File: config.mk
export PLATFORM = ihp-sg13g2
export DESIGN_NAME = multicycle_control_flat
export DESIGN_NICKNAME = d
export VERILOG_FILES = /design/src/rtl/multicycle_control_if.sv /design/src/rtl/multicycle_control.sv /design/src/flat_wrapper.sv
export SDC_FILE = /design/constraint.sdc
export NUM_CORES = 1
export LEC_CHECK = 0
export BUFFER_PORTS_ARGS = -buffer_cell sg13g2_buf_2
export CORE_MARGIN = 25
export CORE_UTILIZATION = 53
export CTS_CLUSTER_SIZE = 7
export DETAILED_ROUTE_END_ITERATION = 8
export PLACE_DENSITY = 0.82
export RECOVER_POWER = 50
export SYNTH_ARGS = -nofsm -noshare
export SYNTH_HDL_FRONTEND = slang
export SYNTH_SLANG_ARGS = --single-unit
File: constraint.sdc
create_clock -name clk -period 1.7 [get_ports clk]
set_clock_uncertainty 0.15 [all_clocks]
set_input_delay 0.34 -clock clk [delete_from_list [all_inputs] [get_ports clk]]
set_output_delay 0.34 -clock clk [all_outputs]
set_load 0.005 [all_outputs]
File: src/rtl/multicycle_control_if.sv
// Memory handshake between the multicycle controller (master) and the memory port (slave).
interface multicycle_control_if;
    logic mem_req;
    logic mem_we;
    logic mem_ready;

    modport master (output mem_req, output mem_we, input mem_ready);
    modport slave  (input mem_req, input mem_we, output mem_ready);
endinterface

File: src/rtl/multicycle_control.sv
// Control FSM for a multicycle RV32 subset core: fetch, decode, execute, memory, writeback.
// Control outputs are decoded from the state, plus mem_ready during FETCH.
module multicycle_control (
    input  logic                 clk,
    input  logic                 reset,
    multicycle_control_if.master mem,
    input  logic [6:0]           opcode,
    input  logic [2:0]           funct3,
    input  logic                 zero,
    output logic                 ir_write,
    output logic                 pc_write,
    output logic [1:0]           pc_src,
    output logic                 alu_src,
    output logic [1:0]           alu_op,
    output logic                 reg_write,
    output logic [1:0]           wb_sel,
    output logic                 trap,
    output logic [31:0]          retired
);
    localparam logic [6:0] OP_R      = 7'b0110011;
    localparam logic [6:0] OP_I      = 7'b0010011;
    localparam logic [6:0] OP_LOAD   = 7'b0000011;
    localparam logic [6:0] OP_STORE  = 7'b0100011;
    localparam logic [6:0] OP_BRANCH = 7'b1100011;
    localparam logic [6:0] OP_JAL    = 7'b1101111;

    typedef enum logic [2:0] {FETCH, DECODE, EXEC, MEM, WB, TRAP} state_t;

    state_t state;
    logic   is_r, is_i, is_load, is_store, is_branch, is_jal;
    logic   branch_ok, legal, taken;
    logic   mem_req, mem_we;

    // The opcode is only looked at once the instruction register has been loaded,
    // so whatever sits on it during FETCH is irrelevant.
    assign is_r      = (opcode == OP_R);
    assign is_i      = (opcode == OP_I);
    assign is_load   = (opcode == OP_LOAD);
    assign is_store  = (opcode == OP_STORE);
    assign is_branch = (opcode == OP_BRANCH);
    assign is_jal    = (opcode == OP_JAL);
    assign branch_ok = (funct3 == 3'b000) || (funct3 == 3'b001);
    assign legal     = is_r || is_i || is_load || is_store || is_jal || (is_branch && branch_ok);
    assign taken     = is_branch && (((funct3 == 3'b000) && zero) || ((funct3 == 3'b001) && !zero));

    always_ff @(posedge clk or negedge reset) begin
        if (!reset) begin
            state   <= FETCH;
            retired <= 32'd0;
            trap    <= 1'b0;
        end else begin
            case (state)
                FETCH:  if (mem.mem_ready) state <= DECODE;
                DECODE: begin
                    if (legal) begin
                        state <= EXEC;
                    end else begin
                        state <= TRAP;
                        trap  <= 1'b1;
                    end
                end
                EXEC: begin
                    if (is_load || is_store) begin
                        state <= MEM;
                    end else if (is_branch) begin
                        state   <= FETCH;
                        retired <= retired + 32'd1;
                    end else begin
                        state <= WB;
                    end
                end
                MEM: begin
                    if (mem.mem_ready) begin
                        if (is_load) begin
                            state <= WB;
                        end else begin
                            state   <= FETCH;
                            retired <= retired + 32'd1;
                        end
                    end
                end
                WB: begin
                    state   <= FETCH;
                    retired <= retired + 32'd1;
                end
                TRAP:    state <= TRAP;
                default: state <= FETCH;
            endcase
        end
    end

    // Fetch strobes are gated by reset so a held-in-reset core never loads IR/PC.
    always_comb begin
        mem_req   = 1'b0;
        mem_we    = 1'b0;
        ir_write  = 1'b0;
        pc_write  = 1'b0;
        pc_src    = 2'd0;
        alu_src   = 1'b0;
        alu_op    = 2'd0;
        reg_write = 1'b0;
        wb_sel    = 2'd0;
        case (state)
            FETCH: begin
                mem_req = 1'b1;
                if (mem.mem_ready && reset) begin
                    ir_write = 1'b1;
                    pc_write = 1'b1;
                end
            end
            EXEC: begin
                if (is_r) begin
                    alu_op = 2'd2;
                end else if (is_i) begin
                    alu_src = 1'b1;
                    alu_op  = 2'd2;
                end else if (is_load || is_store) begin
                    alu_src = 1'b1;
                end else if (is_branch) begin
                    alu_op = 2'd1;
                    if (taken) begin
                        pc_write = 1'b1;
                        pc_src   = 2'd1;
                    end
                end else if (is_jal) begin
                    pc_write = 1'b1;
                    pc_src   = 2'd2;
                end
            end
            MEM: begin
                mem_req = 1'b1;
                mem_we  = is_store;
            end
            WB: begin
                reg_write = 1'b1;
                if (is_load) begin
                    wb_sel = 2'd1;
                end else if (is_jal) begin
                    wb_sel = 2'd2;
                end
            end
            default: ;
        endcase
    end

    assign mem.mem_req = mem_req;
    assign mem.mem_we  = mem_we;
endmodule

File: src/flat_wrapper.sv
// flat-port wrapper written by rule: the top's interface ports become plain ports
module multicycle_control_flat 
  (clk, reset, opcode, funct3, zero, ir_write, pc_write, pc_src, alu_src, alu_op, reg_write, wb_sel, trap, retired, mem_mem_req, mem_mem_we, mem_mem_ready);
  multicycle_control_if mem_i ();
  input  logic clk;
  input  logic reset;
  input  logic [6:0] opcode;
  input  logic [2:0] funct3;
  input  logic zero;
  output logic ir_write;
  output logic pc_write;
  output logic [1:0] pc_src;
  output logic alu_src;
  output logic [1:0] alu_op;
  output logic reg_write;
  output logic [1:0] wb_sel;
  output logic trap;
  output logic [31:0] retired;
  output wire logic [$bits(mem_i.mem_req)-1:0] mem_mem_req;
  output wire logic [$bits(mem_i.mem_we)-1:0] mem_mem_we;
  input wire logic [$bits(mem_i.mem_ready)-1:0] mem_mem_ready;
  assign mem_mem_req = mem_i.mem_req;
  assign mem_mem_we = mem_i.mem_we;
  assign mem_i.mem_ready = mem_mem_ready;
  multicycle_control u_core (.clk(clk), .reset(reset), .mem(mem_i), .opcode(opcode), .funct3(funct3), .zero(zero), .ir_write(ir_write), .pc_write(pc_write), .pc_src(pc_src), .alu_src(alu_src), .alu_op(alu_op), .reg_write(reg_write), .wb_sel(wb_sel), .trap(trap), .retired(retired));
endmodule
# Word-level counts from Yosys, hierarchy flattened

Cells that the tools add are included.

Bits in registers: 36
Input bits: 14
Logic and storage cells: 85

Add/sub/neg operators: 1
Equality and inequality tests: 17
Muxes and demuxes: 42
Bitwise gates (word level): 1
Reductions and logical operators: 21

Operators with widths:

| operator                                              | number |
|---|---|
| two-way mux 32 bit                                    | 4 |
| case mux 32 bit (3 select lines)                      | 1 |
| adder 32 x 1 -> 32 bit, second input constant         | 1 |
| two-way mux 2 bit                                     | 12 |
| two-way mux 3 bit                                     | 6 |
| two-way mux 1 bit                                     | 17 |
| case mux 3 bit (5 select lines)                       | 1 |
| == test 7 x 6 -> 1 bit, second input constant         | 2 |
| == test 7 bit, second input constant                  | 2 |
| logical OR 1 bit                                      | 8 |
| inequality test 2 bit, second input constant          | 4 |
| == test 7 x 2 -> 1 bit, second input constant         | 1 |
| == test 7 x 5 -> 1 bit, second input constant         | 1 |
| == test 3 x 1 -> 1 bit, second input constant         | 2 |
| == test 3 x 2 -> 1 bit, second input constant         | 2 |
| == test 3 bit, second input constant                  | 2 |
| logical NOT 3 bit                                     | 2 |
| logical AND 1 bit                                     | 5 |
| AND reduction 5 bit                                   | 1 |
| AND reduction 2 bit                                   | 2 |
| nonzero test 3 bit                                    | 1 |
| inequality test 2 x 1 -> 1 bit, second input constant | 1 |
| case mux 1 bit (2 select lines)                       | 1 |
| OR reduction 2 bit                                    | 1 |
| 2 further kinds                                       | 2 |

# Logic depth before layout (Yosys ltp)

Gate-level depths: netlist of run 1.

Depth in word-level cells: 10
Mapped depth: 8
Mapped depth without buffers: 6

# Worst setup path before layout of run 1

No wires, ideal clock.

Kind: input port to flip-flop
Start point: input opcode[2]
End point: register u_core.retired[19]
Data arrival time: 1.303 ns
Setup slack: 0.124 ns
Stages: 8
Buffers on the path: 2
Path through: or2_1 buf_1 nor3_2 nor2_1 nor3_1 buf_2 nand4_1 xnor2_1

Longest elaborated chain between the ends: 4
Elaborated cells between the ends (all ways): 8

RTL lines:

| element                                                          | line                                               | text |
|---|---|---|
| start: declaration                                               | flat_wrapper.sv:7                                  | `input logic [6:0] opcode;` |
| == test 7 x 2 -> 1 bit or == test 7 x 6 -> 1 bit (tied branches) | multicycle_control.sv:38, multicycle_control.sv:39 |  |
| logical OR 1 bit                                                 | multicycle_control.sv:63                           | `if (is_load \|\| is_store) begin` |
| inequality test 2 bit (no source line)                           | --                                                 |  |
| AND reduction 5 bit (no source line) *                           | --                                                 |  |
| end signal: assignment                                           | multicycle_control.sv:67                           | `retired <= retired + 32'd1;` |
| end signal: assignment                                           | multicycle_control.sv:78                           | `retired <= retired + 32'd1;` |
| end signal: assignment                                           | multicycle_control.sv:84                           | `retired <= retired + 32'd1;` |
| end: declaration                                                 | multicycle_control.sv:18                           | `output logic [31:0] retired` |

Every way passes the cells marked *; elsewhere a longest branch is shown, timed or not.
A chain may end at the register's enable or synchronous reset.

# Worst setup path after layout of run 1

Start point: input opcode[0]
End point: output wb_sel[1]

Longest elaborated chain between the ends: 4
Elaborated cells between the ends (all ways): 5

RTL lines:

| element             | line                      | text |
|---|---|---|
| == test 7 bit       | multicycle_control.sv:41  | `assign is_jal = (opcode == OP_JAL);` |
| two-way mux 2 bit   | multicycle_control.sv:138 | `end else if (is_jal) begin` |
| two-way mux 2 bit * | multicycle_control.sv:136 | `if (is_load) begin` |
| two-way mux 2 bit * | multicycle_control.sv:103 | `case (state)` |
| end: declaration    | flat_wrapper.sv:16        | `output logic [1:0] wb_sel;` |

Marks and branches as above.

==> metrics.csv, run 1 <==
metric;value;unit
status;complete, no violations;
syn_inst;198;
maxSlewHeadroom;0.893;
fmaxAchievable;0.614;GHz
clkLatencyLatePin;0.22;ns
grt_use_total;0.0564;
p_total;1990;uW
setup_ws;0.0715;ns
dieHeight;131;um
cp.required;1.21;ns
htree_levels;3;
drv_fanout;0;
area_delta_synth_final;23.0;%
p_per_area;471;mW/mm^2
ys_warn_count;1;
dpl-instance-area;0.00410;sq mm
via_count;1608;
firstDrtPassIters;4;
leakage;0.134;uW
antenna_cells;0;
drcViolationCount;0;
yosysSeqAreaShare;0.512;
globalplace.congestion;0.490;
grt_pass1_wl;10.9;mm
design_area;0.00424;sq mm
antenna_left;0;
worst_pin_slew;0.269;ns
wire_per_inst;24.0;um
worstSetupStartpointType;input pin;
clock_path_buffers;2;
drt_wl_total;6.92;mm
crit_path_cell_trace;buf_2 -> nand2_1 -> buf_1 -> nor3_1 -> buf_1 -> nor2b_1 -> buf_2;
setup_violations;0;
cts-buffers-inserted;9;
ctsHoldBuffers;0;
antenna_found_initial;0;
crit_path_max_fanout;5;
period_minus_slack;1.63;ns
drt_iter0_drc;117;
avgSynthCellArea;17.4;sq um
finalHoldViolations;0;
metal2_length;4.29;mm
synth.distinct_cells;26;
tapCellCount;0;
finalMaxSlewViolations;0;
cpPeakStageDelay;0.16;ns
viasPerCell;5.58;
wl_metal3;2.50;mm
fin_crit_sh;0.958;
port_buffers;58;
layout_commonest_cell;buf_1;
mostFrequentLayoutCells;46 x buf_1, 36 x buf_2, 36 x dfrbpq_1;
nets;300;
die_x;131;um
pin_count;59;
synth_fp_nets;212;
wl_metal4;135;um
arrival;1.14;ns
cts_tree;built;
num-fill-cells;301;
grt_max_degree;9;
grt-ovfl-total;0;
rows;20;
syn-cell-area;0.00345;sq mm
initial_utilization;0.569;
grt_pass1_vias;1647;
cap_violations;0;
worstHoldPathType;reg2reg;
crit_type;in2out;
cts_root_buf;buf_4;
dpl.hpwl;5.62;mm
place_ws;-0.00781;ns
clkSinkCount;36;
ir_worst_vdd;0.00537;V
drive_gt1_frac;0.181;
clk_pin_slew;0.04;ns
coreArea;0.00606;sq mm
crit_slowest_cell;nor3_1;
cp-end-kind;output port;
dieArea;0.0171;sq mm
synth-seq-cells;36;
-- report_power, final --
part | internal, uW | switching (uW)
clock | 201 | 193
sequential | 1260 | 52.1
combinational | 128 | 163
-- sequential cells by signal, summed over array words and instances (netlist names) --
register,flops
u_core.retired,32
u_core.state,3
u_core.trap,1
-- synth_stat cells --
| master | number | area [sq um] |
|---|---|---|
| xor2_1 | 9 | 131 |
| a21oi_1 | 5 | 45.4 |
| inv_1 | 10 | 54.4 |
| or2_1 | 5 | 45.4 |
| nor3_1 | 9 | 81.6 |
| nand3b_1 | 2 | 25.4 |
| and2_1 | 8 | 72.6 |
| o21ai_1 | 5 | 45.4 |
| and4_1 | 3 | 43.5 |
| nand3_1 | 8 | 72.6 |
| nor3_2 | 1 | 16.3 |
| nor4_1 | 2 | 21.8 |
| a22oi_1 | 2 | 21.7 |
| nand2_1 | 15 | 109 |
| nand4_1 | 11 | 120 |
| and3_1 | 4 | 50.8 |
| nand2b_1 | 4 | 36.3 |
| nor4_2 | 3 | 65.3 |
| xnor2_1 | 25 | 363 |
| a21o_1 | 3 | 38.1 |
| buf_1 | 4 | 29.0 |
| nor2_1 | 16 | 116 |
| buf_2 | 2 | 18.1 |
| dfrbpq_1 | 36 | 1760 |
| nor2b_1 | 5 | 45.4 |
| or4_1 | 1 | 14.5 |
-- critical path, delay by kind of cell --
family        cells  cell delay (ns)
simple gates      3             0.37
buf+inv           4             0.42
-- per-layer routing --
layer	share of wire	global-route usage
Metal3	0.36	0.0745
Metal4	0.020	0.000527
Metal2	0.62	0.161
Metal5	0	0
-- cell type report --
class	instances	area (sq um)	area share
clock inverters	4	21.8	0.00514
clock buffers	9	131	0.0308
multi-input cells	146	1590	0.376
repair buffers	83	675	0.159
flip-flops and latches	36	1760	0.416
inverters	10	54.4	0.0128
-- path summary, 6_finish.rpt --
| kind | from | to | slack (ns) | cells after the start |
|---|---|---|---|---|
| setup / recovery | opcode[0] | wb_sel[1] | 0.07 | 7 |
| hold / removal | u_core.retired[31] | u_core.retired[31] | 0.14 | 1 |
| setup reg to reg | u_core.retired[11] | u_core.retired[23] | 0.10 | 7 |
| hold reg to reg | u_core.retired[31] | u_core.retired[31] | 0.14 | 1 |
| max in group asynchronous | reset | u_core.state[2] | 0.65 | 3 |
| min in group asynchronous | reset | u_core.retired[27] | 0.26 | 1 |
-- cells by family after synthesis --
| kind of cell | count (synthesis) | synth area share |
|---|---|---|
| AOI/OAI and AO/OA | 15 | 0.0437 |
| xor gates and xnor gates | 34 | 0.143 |
| buffers and inverters | 16 | 0.0295 |
| DFF | 36 | 0.512 |
| and+or+nand+nor | 97 | 0.272 |
-- repair_timing --
action / in CTS / in global routing
setup buffers: 0 / 2
gates resized for setup: 0 / 3
endpoints found under the hold margin: 0 / 0
endpoints found under the setup margin: 0 / 8
-- stage by stage --
| step | hold slack [ns] | cells | setup TNS [ns] | utilization |
|---|---|---|---|---|
| after detailed placement | 0.124 | 273 | -0.0132 | 0.676 |
| after CTS | 0.135 | 286 | 0 | 0.701 |
| final | 0.138 | 288 | 0 | 0.699 |
| after global routing | 0.157 | 288 | -0.0221 | 0.699 |
| after global placement | 0.124 | 273 | 0 | 0.676 |
| after floorplan | 0.118 | 198 | 0 | - |
Power figures use the tool's default switching activity.
==> inputs of run 2 (changes only) <==
Settings changed: CORE_ASPECT_RATIO set to 0.8.
==> metrics.csv, run 2 (same netlist as run 1, synthesis figures left out) <==
metric;value;unit
period_minus_slack;1.61;ns
layout_commonest_cell;buf_1;
design_area;0.00427;sq mm
clkSinkCount;36;
die_x;140;um
coreArea;0.00607;sq mm
grt_pass1_wl;10.4;mm
power_switching;399;uW
p_clk_frac;0.195;
clkLatencyLatePin;0.22;ns
dieHeight;122;um
grt_max_degree;9;
viasPerCell;5.65;
dpl.hpwl;5.55;mm
grt_use_total;0.0553;
rows;18;
drive_gt1_frac;0.189;
cp.required;1.21;ns
cap_violations;0;
seqPwrFrac;0.662;
tns;0;ns
cts_tree;built;
cpMostUsedCell;and2_1;
drcViolationCount;0;
combPwrFrac;0.143;
ir_worst_vdd;0.00303;V
maxSlewHeadroom;0.893;
cp-end-kind;output port;
antenna_cells;0;
htree_levels;3;
setup_ws;0.0873;ns
wire_per_inst;23.7;um
crit_type;reg2out;
globalplace.congestion;0.518;
p_total;1980;uW
via_count;1644;
rsz0062_at_grt;false;
metal3_usage;0.0825;
ctsHoldBuffers;0;
area_delta_synth_final;24.0;%
pin_count;59;
arrival;1.12;ns
firstDrtPassIters;7;
tapCellCount;0;
setup_violations;0;
clk_pin_slew;0.04;ns
fin_crit_sh;0.949;
p_per_area;465;mW/mm^2
cts_root_buf;buf_4;
antenna_found_initial;0;
crit_path_cell_trace;nor2b_1 -> and2_1 -> and2_1 -> and2_1 -> buf_2;
drv_fanout;0;
grt_pass1_vias;1648;
grt-ovfl-total;0;
mostFrequentLayoutCells;45 x buf_1, 39 x buf_2, 36 x dfrbpq_1;
dpl-instance-area;0.00412;sq mm
antenna_left;0;
fmaxAchievable;0.620;GHz
place_ws;0.0367;ns
finalHoldViolations;0;
finalMaxSlewViolations;0;
final_core_util;0.703;
metal2_usage;0.148;
worstHoldPathType;reg2reg;
crit_slowest_cell;dfrbpq_1;
p_int;1580;uW
swShare;0.201;
top_register;u_core.retired;
leakage;0.134;uW
worst_pin_slew;0.267;ns
crit_path_max_fanout;7;
clock_path_buffers;2;
worstSetupStartpointType;flop;
dieArea;0.0171;sq mm
grt_use_metal4;0;
status;complete, no violations;
reg_top3;u_core.retired (32), u_core.state (3), u_core.trap (1);
drt_wl_total;6.90;mm
cts-buffers-inserted;9;
drt_iter0_drc;61;
initial_utilization;0.567;
largest_reg_flops;32;
port_buffers;58;
busiest_layer;Metal2;
cpPeakStageDelay;0.25;ns
nets;303;
==> run 2: cell types whose count changed in the layout (fill, tap and decap cells not counted) <==
| cell | change |
|---|---|
| buf_2 | +3 |
| and2_1 | +1 |
| and2_2 | -1 |
| buf_1 | -1 |
| buf_4 | +1 |
==> run 2: final timing paths <==
| kind | slack (ns) | cells after the start | end | from |
|---|---|---|---|---|
| min in group asynchronous | 0.40 | 2 | u_core.retired[29] | reset |
| hold / removal | 0.13 | 1 | u_core.retired[31] | u_core.retired[31] |
| max in group asynchronous | 0.72 | 3 | u_core.retired[14] | reset |
| setup / recovery | 0.09 | 5 | pc_src[0] | u_core.state[1] |
| hold reg to reg | 0.13 | 1 | u_core.retired[31] | u_core.retired[31] |
| setup reg to reg | 0.09 | 8 | u_core.retired[23] | u_core.retired[7] |
==> run 2: power by group through the flow <==
stage	registers, uW	clock network [uW]	logic (uW)
global placement	1330	0	289
floorplan	1310	0	179
finish	1310	387	284
CTS	1320	396	299
detailed placement	1330	0	297
global route	1320	434	323
==> run 2: area by class of cell <==
type                            instances  area (sq um)
Clock buffer                            9           131
Clock inverter                          4          21.8
Fill cell                             299          1800
Inverter                               10          54.4
Multi-Input combinational cell        146          1590
Sequential cell                        36          1760
Timing Repair Buffer                   86           709
==> run 2: what timing repair did <==
action                     CTS  global route
setup buffers                0             3
gates resized for setup      0             1
setup endpoints to repair    0             3
==> run 2: critical path: cells and delay by family (launching register included) <==
family | cells | cell delay [ns]
buf+inv | 1 | 0.08
flops | 1 | 0.25
simple gates | 4 | 0.58
==> run 2: stage by stage <==
stage | cells | hold slack, ns
3_3_place_gp | 275 | 0.121
3_5_place_dp | 275 | 0.122
6_report | 291 | 0.127
4_1_cts | 288 | 0.133
5_1_grt | 291 | 0.141
2_1_floorplan | 198 | 0.118
==> run 2: layer usage <==
layer	wire [um]	up-vias
Metal3	2830	26
Metal4	96	0
Metal1	-	888
Metal2	3970	730
Metal5	0	-
==> inputs of run 3 (changes only) <==
Settings changed: CTS_BUF_LIST set to sg13g2_buf_16.
==> metrics.csv, run 3 (same netlist as run 1, synthesis figures left out) <==
metric;value;unit
status;complete, no violations;
clkSinkCount;36;
antenna_left;0;
cap_violations;0;
coreArea;0.00607;sq mm
area_delta_synth_final;31.3;%
drive_gt1_frac;0.151;
hold_ws;0.125;ns
setup_violations;0;
firstDrtPassIters;4;
layout_commonest_cell;buf_1;
cp-end-kind;flop;
cts-buffers-inserted;9;
initial_utilization;0.567;
ctsHoldBuffers;0;
place_ws;0.0367;ns
fmaxAchievable;0.621;GHz
viasPerCell;5.58;
drcViolationCount;0;
grt_use_total;0.0556;
via_count;1624;
worstHoldPathType;reg2reg;
worst_pin_slew;0.266;ns
p_per_area;588;mW/mm^2
cp.required;1.58;ns
mostFrequentLayoutCells;56 x buf_1, 36 x dfrbpq_1, 29 x buf_2;
htree_levels;3;
dpl.hpwl;5.55;mm
pin_count;59;
clkLatencyLatePin;0.16;ns
fin_crit_sh;0.947;
period_minus_slack;1.61;ns
cts_tree;built;
dieArea;0.0171;sq mm
leakage;0.127;uW
clock_path_buffers;2;
die_x;140;um
startpoint;u_core.retired[7];
setup_ws;0.0904;ns
worstSetupStartpointType;flop;
finalHoldViolations;0;
crit_type;reg2reg;
maxSlewHeadroom;0.894;
top_register;u_core.retired;
reg_top3;u_core.retired (32), u_core.state (3), u_core.trap (1);
nets;303;
min-delay-start;u_core.retired[31];
drt_wl_total;6.97;mm
final_core_util;0.745;
grt-ovfl-total;0;
dieHeight;122;um
grt_pass1_wl;10.5;mm
finalMaxSlewViolations;0;
antenna_found_initial;0;
wire_per_inst;23.9;um
tapCellCount;0;
grt_max_degree;9;
fin_cells;291;
drt_iter0_drc;75;
cts_root_buf;buf_16;
rr_startpoint;u_core.retired[7];
arrival;1.49;ns
clk_pin_slew;0.02;ns
place_inst;275;
port_buffers;58;
drv_fanout;0;
globalplace.congestion;0.518;
p_total;2660;uW
largest_reg_flops;32;
rows;18;
antenna_cells;0;
grt_pass1_vias;1626;
ir_worst_vdd;0.00795;V
crit_path_max_fanout;7;
-- run 3: changes by cell type in the layout (fill, tap and decap cells not counted) --
cell    before  now
buf_1       45   56
buf_16       0    9
buf_2       39   29
buf_4       11    1
-- run 3: timing repair --
item | 4_1_cts | 5_1_grt
setup buffers | 0 | 3
resized for setup | 0 | 1
endpoints found under the setup margin | 0 | 4
-- run 3: path summary, 6_finish.rpt --
kind,end,slack (ns),cells after the start
setup / recovery,u_core.retired[23],0.09,8
hold / removal,u_core.retired[31],0.13,1
setup reg to reg,u_core.retired[23],0.09,8
hold reg to reg,u_core.retired[31],0.13,1
max in group asynchronous,u_core.retired[4],0.65,3
min in group asynchronous,u_core.retired[29],0.47,2
-- run 3: cell type report --
cell class	count	area (sq um)
Sequential cell	36	1760
Multi-Input combinational cell	146	1590
Fill cell	279	1550
Timing Repair Buffer	86	684
Clock buffer	9	408
Inverter	10	54.4
Clock inverter	4	21.8
-- run 3: metrics by stage --
stage	area (sq um)	TNS (ns)
6_report	4520	0
3_3_place_gp	4120	0
4_1_cts	4550	0
5_1_grt	4520	-0.0272
2_1_floorplan	3450	0
3_5_place_dp	4120	0
-- run 3: critical path, cell delays in order, from the launching register on --
cell,delay [ns]
dfrbpq_1,0.23
nand4_1,0.15
buf_2,0.13
nor4_2,0.12
nand4_1,0.17
nor4_2,0.12
buf_4,0.15
nand4_1,0.13
xnor2_1,0.12
-- run 3: routing by layer --
layer	wire length, um	GRT usage
Metal5	19	0
Metal4	85	0
Metal3	2770	0.0823
Metal2	4090	0.150
-- run 3: power breakdown --
part / switching, uW / internal (uW) / total, uW
Sequential: 55.5 / 1260 / 1320
Combinational: 161 / 124 / 285
Clock: 281 / 774 / 1060
Total: 497 / 2160 / 2660
